$ cat src/rtl/aq_gemac_pkg.sv
// Shared constants and types for the GEMAC receive path.
package aq_gemac_pkg;
  localparam logic [7:0] PREAMBLE_BYTE = 8'h55;
  localparam logic [7:0] SFD_BYTE      = 8'hD5;
  localparam int         MIN_FRAME_LEN = 64;
  localparam int         FCS_LEN       = 4;

  typedef enum logic [1:0] {
    ST_IDLE = 2'd0,
    ST_PRE  = 2'd1,
    ST_DATA = 2'd2,
    ST_DROP = 2'd3
  } rx_state_e;

  typedef struct packed {
    logic        crc_err;
    logic        rx_er;
    logic        runt;
    logic        too_long;
    logic [15:0] length;
  } rx_status_t;
endpackage

$ cat src/rtl/aq_gemac_rx_fcs_strip.sv
// FCS_LEN-deep byte delay line: a byte leaves only once FCS_LEN newer bytes follow it,
// so the trailing FCS never gets out.
module aq_gemac_rx_fcs_strip
  import aq_gemac_pkg::*;
(
  input  logic       clk,
  input  logic       rst,
  input  logic       clear,
  input  logic       push,
  input  logic [7:0] din,
  output logic       emit,
  output logic [7:0] dout
);
  logic [FCS_LEN-1:0][7:0] line;
  logic [2:0]              fill;

  always_ff @(posedge clk) begin
    if (rst || clear) begin
      line <= '0;
      fill <= '0;
    end else if (push) begin
      line <= {line[FCS_LEN-2:0], din};
      if (fill != 3'(FCS_LEN)) fill <= fill + 3'd1;
    end
  end

  assign emit = push && (fill == 3'(FCS_LEN));
  assign dout = line[FCS_LEN-1];
endmodule

$ cat src/rtl/aq_gemac_rx_frame.sv
// GMII receive framer: strips preamble/SFD, feeds the Rx CRC checker, forwards frame
// bytes (optionally without FCS) and commits a one-cycle status word per frame.
module aq_gemac_rx_frame
  import aq_gemac_pkg::*;
#(
  parameter int STRIP_FCS = 1,
  parameter int MAX_LEN   = 1518
) (
  input  logic        CLK,
  input  logic        RST,
  input  logic        RX_DV,
  input  logic        RX_ER,
  input  logic [7:0]  RXD,
  output logic [7:0]  CRC_DATA,
  output logic        CRC_INIT,
  output logic        CRC_ENABLE,
  input  logic        CRC_ERR,
  output logic        OUT_VALID,
  output logic        OUT_SOF,
  output logic [7:0]  OUT_DATA,
  output logic        STATUS_VALID,
  output logic        STATUS_CRC_ERR,
  output logic        STATUS_RX_ER,
  output logic        STATUS_RUNT,
  output logic        STATUS_LONG,
  output logic [15:0] STATUS_LENGTH
);
  localparam logic [15:0] MAX_LEN_W = 16'(MAX_LEN);
  localparam logic [15:0] MIN_LEN_W = 16'(MIN_FRAME_LEN);

  logic       dv_q, er_q;
  logic [7:0] rxd_q;
  rx_state_e  state;
  logic [15:0] len;
  logic       err_seen, sof_pend;
  rx_status_t status;

  logic       push, end_hit, sfd_hit, emit;
  logic [7:0] emit_data;

  assign push    = (state == ST_DATA) && dv_q;
  assign end_hit = (state == ST_DATA) && !dv_q;
  assign sfd_hit = ((state == ST_IDLE) || (state == ST_PRE)) && dv_q && !er_q &&
                   (rxd_q == SFD_BYTE);

  // The checker sees every DATA byte; its register is complete in the end cycle.
  assign CRC_DATA   = rxd_q;
  assign CRC_ENABLE = push;
  assign CRC_INIT   = (state != ST_DATA);

  generate
    if (STRIP_FCS != 0) begin : g_strip
      aq_gemac_rx_fcs_strip u_strip (
        .clk   (CLK),
        .rst   (RST),
        .clear (sfd_hit || end_hit),
        .push  (push),
        .din   (rxd_q),
        .emit  (emit),
        .dout  (emit_data)
      );
    end else begin : g_bypass
      assign emit      = push;
      assign emit_data = rxd_q;
    end
  endgenerate

  always_ff @(posedge CLK) begin
    if (RST) begin
      dv_q  <= 1'b0;
      er_q  <= 1'b0;
      rxd_q <= '0;
    end else begin
      dv_q  <= RX_DV;
      er_q  <= RX_ER;
      rxd_q <= RXD;
    end
  end

  always_ff @(posedge CLK) begin
    if (RST) begin
      state        <= ST_IDLE;
      len          <= '0;
      err_seen     <= 1'b0;
      sof_pend     <= 1'b0;
      status       <= '0;
      STATUS_VALID <= 1'b0;
      OUT_VALID    <= 1'b0;
      OUT_SOF      <= 1'b0;
      OUT_DATA     <= '0;
    end else begin
      STATUS_VALID <= 1'b0;
      OUT_VALID    <= emit;
      OUT_SOF      <= emit && sof_pend;
      OUT_DATA     <= emit ? emit_data : 8'h00;
      if (emit) sof_pend <= 1'b0;

      case (state)
        ST_IDLE: begin
          if (dv_q) begin
            if (er_q)                        state <= ST_DROP;
            else if (rxd_q == PREAMBLE_BYTE) state <= ST_PRE;
            else if (rxd_q == SFD_BYTE)      state <= ST_DATA;
            else                             state <= ST_DROP;
          end
        end
        ST_PRE: begin
          if (!dv_q)                       state <= ST_IDLE;
          else if (er_q)                   state <= ST_DROP;
          else if (rxd_q == SFD_BYTE)      state <= ST_DATA;
          else if (rxd_q != PREAMBLE_BYTE) state <= ST_DROP;
        end
        ST_DATA: begin
          if (dv_q) begin
            if (len != 16'hFFFF) len <= len + 16'd1;
            err_seen <= err_seen | er_q;
          end else begin
            status.crc_err  <= CRC_ERR;
            status.rx_er    <= err_seen;
            status.runt     <= (len < MIN_LEN_W);
            status.too_long <= (len > MAX_LEN_W);
            status.length   <= len;
            STATUS_VALID    <= 1'b1;
            state           <= ST_IDLE;
          end
        end
        ST_DROP: if (!dv_q) state <= ST_IDLE;
        default: state <= ST_IDLE;
      endcase

      if (sfd_hit) begin
        len      <= '0;
        err_seen <= 1'b0;
        sof_pend <= 1'b1;
      end
    end
  end

  assign STATUS_CRC_ERR = status.crc_err;
  assign STATUS_RX_ER   = status.rx_er;
  assign STATUS_RUNT    = status.runt;
  assign STATUS_LONG    = status.too_long;
  assign STATUS_LENGTH  = status.length;
endmodule

$ cat config.mk
export PLATFORM = asap7
export DESIGN_NAME = aq_gemac_rx_frame
export DESIGN_NICKNAME = d
export VERILOG_FILES = /design/src/rtl/aq_gemac_pkg.sv /design/src/rtl/aq_gemac_rx_fcs_strip.sv /design/src/rtl/aq_gemac_rx_frame.sv
export SDC_FILE = /design/constraint.sdc
export NUM_CORES = 1
export LEC_CHECK = 0
export ABC_AREA = 1
export BUFFER_PORTS_ARGS = -buffer_cell BUFx2_ASAP7_75t_R
export CORE_ASPECT_RATIO = 0.6
export CORE_MARGIN = 0.75
export CORE_UTILIZATION = 45
export CORNER = TC
export CTS_CLUSTER_SIZE = 16
export DETAILED_ROUTE_END_ITERATION = 7
export PLACE_DENSITY = 0.66
export SLEW_MARGIN = 20
export SYNTH_ARGS = -nofsm -noshare
export SYNTH_HDL_FRONTEND = slang
export SYNTH_SLANG_ARGS = --single-unit
$ cat constraint.sdc
# times in ps, capacitances in fF
create_clock -name CLK -period 660 [get_ports CLK]
set_input_delay 132 -clock CLK [delete_from_list [all_inputs] [get_ports CLK]]
set_output_delay 132 -clock CLK [all_outputs]
set_load 10 [all_outputs]
Word-level counts from Yosys, hierarchy flattened
Cells that the tools add are included.
W data, S select, Z words.
Cells by class
  add/subtract/negate cells: 2
  magnitude comparators: 2
  equal/unequal tests: 13
  multiplexer cells: 13
  bitwise gates (word level): 4
  reduce and logical (&&, ||, !) cells: 23
Operators by type and width (number)
  $add A16 B1 Y16 const B: 1
  $gt A16 B11 Y1 const B: 1
  $lt A16 B7 Y1 const B: 1
  $mux W2: 8
  $ne A16 B16 Y1 const B: 1
  $eq A8 B7 Y1 const B: 1
  $eq A8 B8 Y1 const B: 1
  $ne A8 B7 Y1 const B: 1
  $reduce_or A2 Y1: 4
  $logic_and A1 B1 Y1: 7
  $ne A2 B2 Y1 const B: 3
  $pmux W2 S3: 1
  $reduce_and A2 Y1: 3
  $reduce_and A3 Y1: 2
  $ne A5 B3 Y1 const B: 1
  $eq A2 B2 Y1 const B: 2
  $mux W1: 4
  $add A3 B1 Y3 const B: 1
  $eq A3 B3 Y1 const B: 1
  $logic_or A1 B1 Y1: 3
  $ne A3 B3 Y1 const B: 1
  $not A1 Y1: 3
  $eq A2 B1 Y1 const B: 1
  $logic_not A1 Y1: 2
  3 further kinds: 3
Storage, ports and cells
  bits in registers: 96
  bits of input ports: 13
  output and inout port bits: 41
  word-level logic and storage cells: 78

Depth between registers and ports, before layout
Gate-level depths: netlist of run 1.
  word-level depth: 7
  depth in mapped cells: 8
  mapped depth without buffers: 8

Modules after synthesis
From an unflattened synthesis of run 1, not the netlist that was laid out.
Unflattened totals
  cell total of the unflattened synthesis: 511
  area total of the unflattened synthesis: 64.910 µm²
Modules (own cells, without submodules)
  aq_gemac_rx_frame: instances 1, cells each 355, area each 43.376 µm², sequential area each 17.788 µm²
  aq_gemac_rx_fcs_strip: instances 1, cells each 156, area each 21.535 µm², sequential area each 10.206 µm²

Worst setup path after synthesis of run 1
Ideal clock, no wire load.
  kind: flip-flop to output port
  from: reg state[1]
  to: out CRC_ENABLE
  arrival: 193.8 ps
  path slack: 334.2 ps
  stages on the path, launching flop included: 6
  buffers on the path: 2
  path through: DFFHQNx1 -> INVx2 -> NAND2x1 -> NOR2x1 -> BUFx3 -> BUFx2
Between the ends
  longest elaborated chain between the ends: 2
Ends and longest elaborated chain
  start: declaration: RTL line aq_gemac_rx_frame.sv:33  | rx_state_e state;
  start signal: assignment: RTL line aq_gemac_rx_frame.sv:82  | state <= ST_IDLE;
  start signal: assignment: RTL line aq_gemac_rx_frame.sv:101  | if (er_q) state <= ST_DROP;
  start signal: assignment: RTL line aq_gemac_rx_frame.sv:102  | else if (rxd_q == PREAMBLE_BYTE) state <= ST_PRE;
  $eq A2 B2 Y1: RTL line aq_gemac_rx_frame.sv:41  | assign push = (state == ST_DATA) && dv_q;
  $logic_and A1 B1 Y1: RTL line aq_gemac_rx_frame.sv:41
  end: declaration: RTL line aq_gemac_rx_frame.sv:16  | output logic CRC_ENABLE,
No other way between the ends.

Final worst setup path of run 1
Same ends and word-level chain as after synthesis.

==> results.json, run 1 <==
{
  "fin_nets": 546,
  "routed_wire_length_per_instance_um": 1.77,
  "finalHoldViolations": 0,
  "worst-r2r-cell-count": 6,
  "dr_total_vias": 3899,
  "clock_path_buffers": 2,
  "yosysWarnings": 1,
  "timing.final.max_slew_violations": 0,
  "grt_start_max_net_pins": 35,
  "grt_overflow_total": 0,
  "start_kind": "register",
  "gp_routability_congestion": 0.559,
  "drt_wl_total_um": 1070,
  "run_status": "finished, final reports clean",
  "post_synth_instance_area_um2": 61.9,
  "synth_top_area_share_pct": 45.2,
  "ys_top_cells_by_count": "96 x DFFHQNx1_ASAP7_75t_R, 80 x NOR2x1_ASAP7_75t_R, 69 x INVx1_ASAP7_75t_R",
  "power.static_leakage_nw": 63.1,
  "critical_path.max_fanout": 20,
  "tritoncts.num_buffers": 9,
  "worst_setup_path_endpoint": "CRC_ENABLE",
  "synth_seq_area_share_pct": 45.2,
  "crit_path_start": "state[1]",
  "synthMostInstantiatedCell": "DFFHQNx1_ASAP7_75t_R",
  "multi_input_area_um2": 28.9,
  "min_path_cells": 1,
  "dominantRegCellSynth": "DFFHQNx1_ASAP7_75t_R",
  "die_height_um": 10.6,
  "synth_area_per_cell_um2": 0.127,
  "drtAntennaViolNets": 0,
  "clk_root_buffer_cell": "BUFx4_ASAP7_75t_R",
  "synth_nets": 500,
  "dp.final_hpwl_um": 791,
  "worst_clock_skew_ps": 4.94,
  "std_cell_rows": 33,
  "post-cts-setup-buffers": 0,
  "filler_cell_count": 705,
  "timing_worst_setup_path_type": "reg2out",
  "maximum_capacitance_violations": 0,
  "crit-reg2reg-launch": "state[1]",
  "max_freq_mhz": 2230,
  "power.density_mw_per_mm2": 4830,
  "initial_core_util_pct": 46.0,
  "cts_tree": "built",
  "synth_seq_cells": 96,
  "ys_async_sr_fraction_pct": 0,
  "dpl-instance-area_um2": 66.4,
  "hold-worst-slack_ps": 52.3,
  "numPortBuffers": 53,
  "postCtsHoldBufs": 0,
  "wp_data_arrival_ps": 317,
  "rsz0062_at_grt": "no",
  "grt.total_usage_pct": 7.66,
  "finalInstanceArea_um2": 69.1,
  "die-area_um2": 176,
  "synth_top_area_cell": "DFFHQNx1_ASAP7_75t_R",
  "clock_sinks": 96,
  "post_synth_main_area_contributors": "DFFHQNx1_ASAP7_75t_R 45%, NOR2x1_ASAP7_75t_R 11%, OA21x2_ASAP7_75t_R 7.6%",
  "drive_gt1_share_pct": 29.2,
  "fp.coreArea_um2": 135,
  "setup_viol_count_final": 0,
  "crit_path_end_kind": "output pin",
  "cells_resized_by_post_cts_repair": 0,
  "viasPerCell": 6.46,
  "hold_class": "reg2reg",
  "final.min_clock_period_ps": 449,
  "rrSetupSlack_ps": 244,
  "synth.distinct_cells": 27,
  "worst_r2r_endpoint": "g_strip.u_strip.line[22]",
  "n_antenna_cell": 0,
  "dieWidth_um": 16.6,
  "grt_pass1_wl_um": 1710,
  "clk_transition_reported_paths_ps": 29,
  "fin_tns_setup_ps": 0,
  "design.portCount": 54,
  "sequential_cell_area_um2": 28.0,
  "drt_iter0_markers": 71,
  "worstMarginPinSlew_ps": 219,
  "drtPass1Iterations": 4,
  "layout_worst_path_cycle_share_pct": 68.0,
  "grt_pass1_vias": 3535,
  "cts-htree-levels": 3,
  "clk-insertion-delay-late_ps": 67,
  "slew_headroom_pct": 31.4,
  "core_utilization_of_the_finished_layout_pct": 51.3,
  "flow.area_growth_from_synthesis_pct": 11.5,
  "drc_errors": 0,
  "peakVddDrop_v": 0.00158,
  "timing.critical_path.required_ps": 528,
  "post_synth_inst_count": 487
}
==> worst min-delay path by stage <==
stage,start,endpoint
detailed placement,STATUS_LENGTH[8],STATUS_LENGTH[8]
global placement,STATUS_RX_ER,STATUS_RX_ER
CTS,STATUS_LENGTH[8],STATUS_LENGTH[8]
finish,STATUS_RX_ER,STATUS_RX_ER
floorplan,STATUS_LENGTH[0],STATUS_LENGTH[0]
global route,STATUS_LENGTH[1],STATUS_LENGTH[1]
==> per-stage QoR <==
step                      setup slack, ps  power [mW]  std cells
after floorplan                       334       0.208        487
after global placement                257       0.212        588
after detailed placement              249       0.213        588
after CTS                             209       0.335        604
after global routing                  191       0.341        604
final                                 211       0.333        604
==> registers in the layout (all words and copies together), names as in the netlist, 2 cells and up <==
register	count
STATUS_LENGTH	16
CRC_DATA	8
g_strip.u_strip.fill	3
g_strip.u_strip.dout	8
OUT_DATA	8
g_strip.u_strip.line	24
state	2
len	16
==> placed cells by master, fill, tap and decap left out, types with 5 or more instances in the layout <==
master                 n
AND2x2_ASAP7_75t_R    22
AND3x1_ASAP7_75t_R    22
AO21x1_ASAP7_75t_R    26
AOI21x1_ASAP7_75t_R   20
BUFx2_ASAP7_75t_R     53
BUFx4_ASAP7_75t_R      9
DFFHQNx1_ASAP7_75t_R  96
INVx1_ASAP7_75t_R     69
INVx2_ASAP7_75t_R      5
NAND2x1_ASAP7_75t_R   23
NAND3x1_ASAP7_75t_R    5
NOR2x1_ASAP7_75t_R    80
OA21x2_ASAP7_75t_R    46
OAI21x1_ASAP7_75t_R   12
OR3x1_ASAP7_75t_R     19
==> worst max-delay path, cell delays in order (launching register included) <==
cell,delay (ps)
DFFHQNx1_ASAP7_75t_R,68
INVx2_ASAP7_75t_R,18
NAND2x1_ASAP7_75t_R,68
NOR2x1_ASAP7_75t_R,45
BUFx2_ASAP7_75t_R,49
==> final cells by class <==
cell class,count,area share [%]
Clock buffer,12,2.89
Clock inverter,4,0.950
Inverter,75,4.94
Multi-Input combinational cell,294,41.8
Sequential cell,96,40.5
Tap cell,66,2.79
Timing Repair Buffer,57,6.10
==> routing by layer <==
metal  track usage [%]  vias up  routed length [um]
M1                   -     1630                   -
M2                21.3     2050                 548
M3                11.6      206                 390
M4                3.37       13                 117
M5                1.44        0                  12
M6                   0        0                   0
M7                   0        -                   0
==> logic make-up after synthesis <==
kind of cell | count (synthesis) | synth area share [%]
AOI/OAI and AO/OA | 106 | 17.9
xor gates and xnor gates | 4 | 1.04
and+or+nand+nor | 184 | 27.6
DFF | 96 | 45.2
buffers and inverters | 97 | 8.17
==> where the power goes <==
part / total (mW) / switching, mW / internal [mW]
logic: 0.0286 / 0.0199 / 0.00858
clock network: 0.129 / 0.0633 / 0.0653
registers: 0.176 / 0.00219 / 0.174
total: 0.333 / 0.0854 / 0.248
Note: power is estimated with default switching activity, not from simulation.
==> inputs of run 2 (changes only) <==
==> constraint.sdc (replaced) <==
# times in ps, capacitances in fF
create_clock -name CLK -period 445 [get_ports CLK]
set_input_delay 89 -clock CLK [delete_from_list [all_inputs] [get_ports CLK]]
set_output_delay 89 -clock CLK [all_outputs]
set_load 10 [all_outputs]
==> results.json, run 2 (synthesized netlist as in run 1, its figures left out) <==
{
  "crit_path_end_kind": "output pin",
  "max_freq_mhz": 2840,
  "post-cts-setup-buffers": 0,
  "die_height_um": 10.6,
  "multi_input_area_um2": 28.9,
  "maximum_capacitance_violations": 0,
  "worstMarginPinSlew_ps": 220,
  "final_common_cell": "DFFHQNx1_ASAP7_75t_R",
  "grt_overflow_total": 0,
  "setup_viol_count_final": 0,
  "run_status": "finished, final reports clean",
  "drc_errors": 0,
  "std_cell_rows": 33,
  "whs_endpoint": "CRC_DATA[0]",
  "grt_pass1_vias": 3476,
  "clk_root_buffer_cell": "BUFx4_ASAP7_75t_R",
  "initial_core_util_pct": 46.0,
  "largest_register": "g_strip.u_strip.line",
  "peakVddDrop_v": 0.00249,
  "worst-r2r-cell-count": 8,
  "power.density_mw_per_mm2": 6640,
  "cts-htree-levels": 3,
  "worst_clock_skew_ps": 4.72,
  "most-common-layout-cells": "96 x DFFHQNx1_ASAP7_75t_R, 80 x NOR2x1_ASAP7_75t_R, 69 x INVx1_ASAP7_75t_R, 54 x BUFx2_ASAP7_75t_R, 46 x OA21x2_ASAP7_75t_R",
  "hold_class": "in2reg",
  "routed_wire_length_per_instance_um": 1.77,
  "cells_along_the_critical_path": "INVx2 > NAND2x1 > NOR2x1 > BUFx2",
  "preCtsSetupSlack_ps": 120,
  "start_kind": "register",
  "clock_path_buffers": 2,
  "fin_nets": 550,
  "sequential_cell_area_um2": 28.0,
  "crit-reg2reg-launch": "state[1]",
  "grt_pass1_wl_um": 1740,
  "dr_total_vias": 3886,
  "die-area_um2": 176,
  "clk-insertion-delay-late_ps": 66,
  "flow.area_growth_from_synthesis_pct": 11.1,
  "placed_cells": 592,
  "crit_path_top_delay_cell": "DFFHQNx1_ASAP7_75t_R",
  "fin_tns_setup_ps": 0,
  "drtPass1Iterations": 4,
  "gp_routability_congestion": 0.565,
  "drive_gt1_share_pct": 29.7,
  "clk_transition_reported_paths_ps": 29,
  "cts_tree": "built",
  "m4RoutedLength_um": 102,
  "drt_wl_total_um": 1080,
  "timing.critical_path.required_ps": 356,
  "worst_r2r_endpoint": "len[7]",
  "route.layer.m2.wl_um": 578,
  "min_path_cells": 2,
  "timing.final.max_slew_violations": 0,
  "grt_start_max_net_pins": 35,
  "clock_sinks": 96,
  "design.portCount": 54,
  "drtAntennaViolNets": 0,
  "drt_iter0_markers": 105,
  "tritoncts.num_buffers": 9,
  "wp_data_arrival_ps": 264,
  "layout_worst_path_cycle_share_pct": 79.2,
  "startpoint_of_the_tightest_hold_check_path": "RXD[0]",
  "viasPerCell": 6.39,
  "final_cell_count_no_fill": 608,
  "final.min_clock_period_ps": 353,
  "cells_resized_by_post_cts_repair": 0,
  "dieWidth_um": 16.6,
  "rrSetupSlack_ps": 121,
  "slew_headroom_pct": 31.1,
  "critical_path.max_fanout": 12,
  "n_antenna_cell": 0,
  "finalHoldViolations": 0,
  "rsz0062_at_grt": "no",
  "postCtsHoldBufs": 0,
  "critical-path-max-stage-delay_ps": 67,
  "m3_wirelength_um": 383,
  "post-layout-total-power_uw": 457,
  "fp.coreArea_um2": 135,
  "timing_worst_setup_path_type": "reg2out",
  "dp.final_hpwl_um": 806,
  "grt.total_usage_pct": 7.78,
  "numPortBuffers": 53,
  "final_critical_path_setup_slack_ps": 92.4,
  "power.static_leakage_nw": 62.6,
  "flip_flop_count_of_the_largest_register_after_layout": 24,
  "filler_cell_count": 678
}
[run 2: cell count changes in the layout (fill, tap and decap cells not counted), sizes merged]
cell,change
BUF,+4
[run 2: worst max-delay path, delay by kind of cell (launching register included)]
| family | cells | cell delay, ps |
|---|---|---|
| buf+inv | 2 | 73 |
| flops | 1 | 67 |
| simple gates | 2 | 56 |
[run 2: report_power, final]
group	total, mW	switching (mW)	internal (mW)	leakage [nW]
registers	0.261	0.00242	0.258	21.2
clock network	0.152	0.0890	0.0632	2.26
logic	0.0438	0.0306	0.0131	39.2
total	0.457	0.122	0.335	62.6
[run 2: how the worst max path moves through the flow]
stage	start	end	slack, ps
after floorplan	CRC_DATA[1]	len[0]	157
after global placement	state[1]	len[7]	129
after detailed placement	state[1]	len[7]	120
after CTS	state[1]	CRC_ENABLE	90
after global routing	state[1]	CRC_ENABLE	78
final	state[1]	CRC_ENABLE	92
[run 2: layout make-up]
| class | instances | share of cell area, % |
|---|---|---|
| Inverter | 75 | 4.96 |
| Multi-Input combinational cell | 294 | 42.0 |
| Clock buffer | 12 | 2.04 |
| Clock inverter | 4 | 0.891 |
| Timing Repair Buffer | 61 | 6.64 |
| Tap cell | 66 | 2.80 |
| Sequential cell | 96 | 40.7 |
[run 2: metrics by stage]
step / instance area (um2) / hold WS, ps / utilization [%]
after CTS: 68.8 / 36.8 / 51.0
final: 68.8 / 38.7 / 51.0
after global placement: 66.7 / 52.8 / 49.5
after global routing: 68.8 / 33.9 / 51.0
after detailed placement: 66.7 / 53.2 / 49.5
after floorplan: 61.9 / 51.4 / -
[run 2: layer usage]
| metal | GRT usage, % | share of wire [%] | vias up |
|---|---|---|---|
| M1 | - | - | 1639 |
| M2 | 22.3 | 54 | 2062 |
| M3 | 11.3 | 35 | 168 |
| M4 | 3.29 | 9.5 | 17 |
| M5 | 1.59 | 1.4 | 0 |
| M6 | 0 | 0 | 0 |
| M7 | 0 | 0 | - |
==> inputs of run 3 (changes only) <==
--- a/config.mk
+++ b/config.mk
@@ -5,7 +5,7 @@
 export SDC_FILE = /design/constraint.sdc
 export NUM_CORES = 1
 export LEC_CHECK = 0
-export ABC_AREA = 1
+export ABC_AREA = 0
 export BUFFER_PORTS_ARGS = -buffer_cell BUFx2_ASAP7_75t_R
 export CORE_ASPECT_RATIO = 0.6
 export CORE_MARGIN = 0.75
@@ -13,7 +13,7 @@
 export CORNER = TC
 export CTS_CLUSTER_SIZE = 16
 export DETAILED_ROUTE_END_ITERATION = 7
-export PLACE_DENSITY = 0.66
+export PLACE_DENSITY = 0.68
 export SLEW_MARGIN = 20
 export SYNTH_ARGS = -nofsm -noshare
 export SYNTH_HDL_FRONTEND = slang
==> constraint.sdc (replaced) <==
# times in ps, capacitances in fF
create_clock -name CLK -period 321 [get_ports CLK]
set_input_delay 64.2 -clock CLK [delete_from_list [all_inputs] [get_ports CLK]]
set_output_delay 64.2 -clock CLK [all_outputs]
set_load 10 [all_outputs]
==> results.json, run 3 <==
{
  "run_status": "finished, final reports clean",
  "fin_tns_setup_ps": 0,
  "drt_wl_total_um": 1040,
  "routed_wire_length_per_instance_um": 1.83,
  "filler_cell_count": 680,
  "max_freq_mhz": 3230,
  "synth.distinct_cells": 26,
  "clk_root_buffer_cell": "BUFx4_ASAP7_75t_R",
  "worstMarginPinSlew_ps": 113,
  "maximum_capacitance_violations": 0,
  "fin_nets": 510,
  "dr_total_vias": 3858,
  "clock_path_buffers": 2,
  "hold_class": "in2reg",
  "post_synth_instance_area_um2": 58.6,
  "largest_register": "g_strip.u_strip.line",
  "synth_seq_area_share_pct": 47.8,
  "ys_top_cells_by_count": "96 x DFFHQNx1_ASAP7_75t_R, 88 x NAND2x1_ASAP7_75t_R, 54 x INVx1_ASAP7_75t_R",
  "timing_worst_setup_path_type": "reg2out",
  "tritoncts.num_buffers": 9,
  "synth_top_area_share_pct": 47.8,
  "numPortBuffers": 53,
  "gp_routability_congestion": 0.585,
  "dp.final_hpwl_um": 739,
  "rsz0062_at_grt": "no",
  "timing.critical_path.required_ps": 257,
  "initial_core_util_pct": 46.2,
  "worst-r2r-cell-count": 4,
  "dominantRegCellSynth": "DFFHQNx1_ASAP7_75t_R",
  "synth_nets": 452,
  "final_critical_path_setup_slack_ps": 11.2,
  "grt_overflow_total": 0,
  "wp_data_arrival_ps": 246,
  "ys_async_sr_fraction_pct": 0,
  "synth_area_per_cell_um2": 0.133,
  "preCtsSetupSlack_ps": 38.6,
  "final.min_clock_period_ps": 310,
  "power.static_leakage_nw": 63.5,
  "crit_path_end_kind": "output pin",
  "critical_path.max_fanout": 8,
  "std_cell_rows": 32,
  "setup_viol_count_final": 0,
  "grt_start_max_net_pins": 38,
  "drtAntennaViolNets": 0,
  "grt_pass1_wl_um": 1690,
  "peakVddDrop_v": 0.00289,
  "synth_top_area_cell": "DFFHQNx1_ASAP7_75t_R",
  "clk-insertion-delay-late_ps": 65,
  "post_synth_main_area_contributors": "DFFHQNx1_ASAP7_75t_R 48%, NAND2x1_ASAP7_75t_R 13%, AND4x1_ASAP7_75t_R 6.4%",
  "clock_sinks": 96,
  "start_kind": "register",
  "n_antenna_cell": 0,
  "post_synth_inst_count": 439,
  "slew_headroom_pct": 64.7,
  "die-area_um2": 168,
  "clk_transition_reported_paths_ps": 27,
  "finalHoldViolations": 0,
  "drt_iter0_markers": 83,
  "grt_pass1_vias": 3502,
  "synth_seq_cells": 96,
  "power.density_mw_per_mm2": 10700,
  "final_common_cell": "DFFHQNx1_ASAP7_75t_R",
  "viasPerCell": 6.82,
  "cts-htree-levels": 3,
  "placed_cells": 546,
  "flow.area_growth_from_synthesis_pct": 14.7,
  "grt.total_usage_pct": 7.81,
  "timing.final.max_slew_violations": 0,
  "flip_flop_count_of_the_largest_register_after_layout": 24,
  "dieWidth_um": 16.2,
  "min_path_cells": 2,
  "die_height_um": 10.3,
  "worst_clock_skew_ps": 4.76,
  "synthMostInstantiatedCell": "DFFHQNx1_ASAP7_75t_R",
  "final_cell_count_no_fill": 566,
  "drtPass1Iterations": 4,
  "layout_worst_path_cycle_share_pct": 96.5,
  "drc_errors": 0,
  "fp.coreArea_um2": 127,
  "most-common-layout-cells": "96 x DFFHQNx1_ASAP7_75t_R, 88 x NAND2x1_ASAP7_75t_R, 53 x INVx1_ASAP7_75t_R, 53 x BUFx2_ASAP7_75t_R, 37 x AND4x1_ASAP7_75t_R",
  "cts_tree": "built",
  "drive_gt1_share_pct": 30.5,
  "design.portCount": 54,
  "yosysWarnings": 1
}
## run 3: cell types whose count changed in the layout (fill, tap and decap cells not counted), sizes merged, moves of 6 or more
cell,before,now
NOR2,82,16
NAND2,25,88
OA21,46,4
AND4,3,37
OA211,0,29
INV,78,54
AO21,26,6
BUF,73,93
AOI21,20,1
AND3,22,9
OR3,19,10
OR4,2,11
AND2,22,14
OR2,0,6
## run 3: critical path: stages (launching register included)
cell and delay [ps]:
DFFHQNx1_ASAP7_75t_R 78, INVx1_ASAP7_75t_R 20, BUFx3_ASAP7_75t_R 26, NAND2x1_ASAP7_75t_R 15
BUFx2_ASAP7_75t_R 40
## run 3: final timing paths
path         slack, ps     endpoint               startpoint
min reg2reg         54  OUT_DATA[0]  g_strip.u_strip.dout[0]
max                 11     CRC_INIT                 state[1]
max reg2reg         35      len[10]                   len[1]
min                 15         er_q                    RX_ER
## run 3: repair_timing
action	4_1_cts	5_1_grt
setup buffers	1	3
hold buffers	0	0
endpoints found under the setup margin	1	1
cloned	0	0
resized for setup	1	1
## run 3: layout make-up
class	instances	area (um2)	share of cell area, %
clock buffer	16	2.83	4.21
inverter	54	2.38	3.54
multi-input combinational	259	25.9	38.6
sequential	96	28.0	41.7
timing repair buffer	77	6.18	9.20
tap	64	1.87	2.78
## run 3: logic make-up (layout without fill, tap and decap cells)
logic type	count (synthesis)	in the layout	share of synthesized area, %
xor gates and xnor gates	1	1	0.274
AOI/OAI and AO/OA	55	55	11.6
and+or+nand+nor	203	203	32.4
buffers and inverters	84	147	7.94
DFF	96	96	47.8
## run 3: report_power, final
group	total [mW]	leakage, nW	switching, mW	internal (mW)
Combinational	0.0596	38.3	0.0397	0.0199
Sequential	0.367	21.2	0.00611	0.361
Clock	0.295	4.04	0.117	0.178
## run 3: metal layers
metal | GRT usage [%] | vias up | wire length (um)
M1 | - | 1586 | -
M2 | 21.9 | 2051 | 524
M3 | 11.9 | 191 | 395
M4 | 3.26 | 30 | 97
M5 | 1.66 | 0 | 20
M6 | 0 | 0 | 0
M7 | 0 | - | 0
## run 3: per-stage QoR
stage          area [um2]  util (%)  total power [mW]  hold WS (ps)
6_report             67.2      52.9             0.722          15.0
3_3_place_gp         64.0      50.4             0.441          56.8
5_1_grt              67.2      52.9             0.736          10.2
4_1_cts              66.9      52.7             0.724          12.6
2_1_floorplan        58.6         -             0.429          53.1
3_5_place_dp         64.0      50.4             0.442          57.2
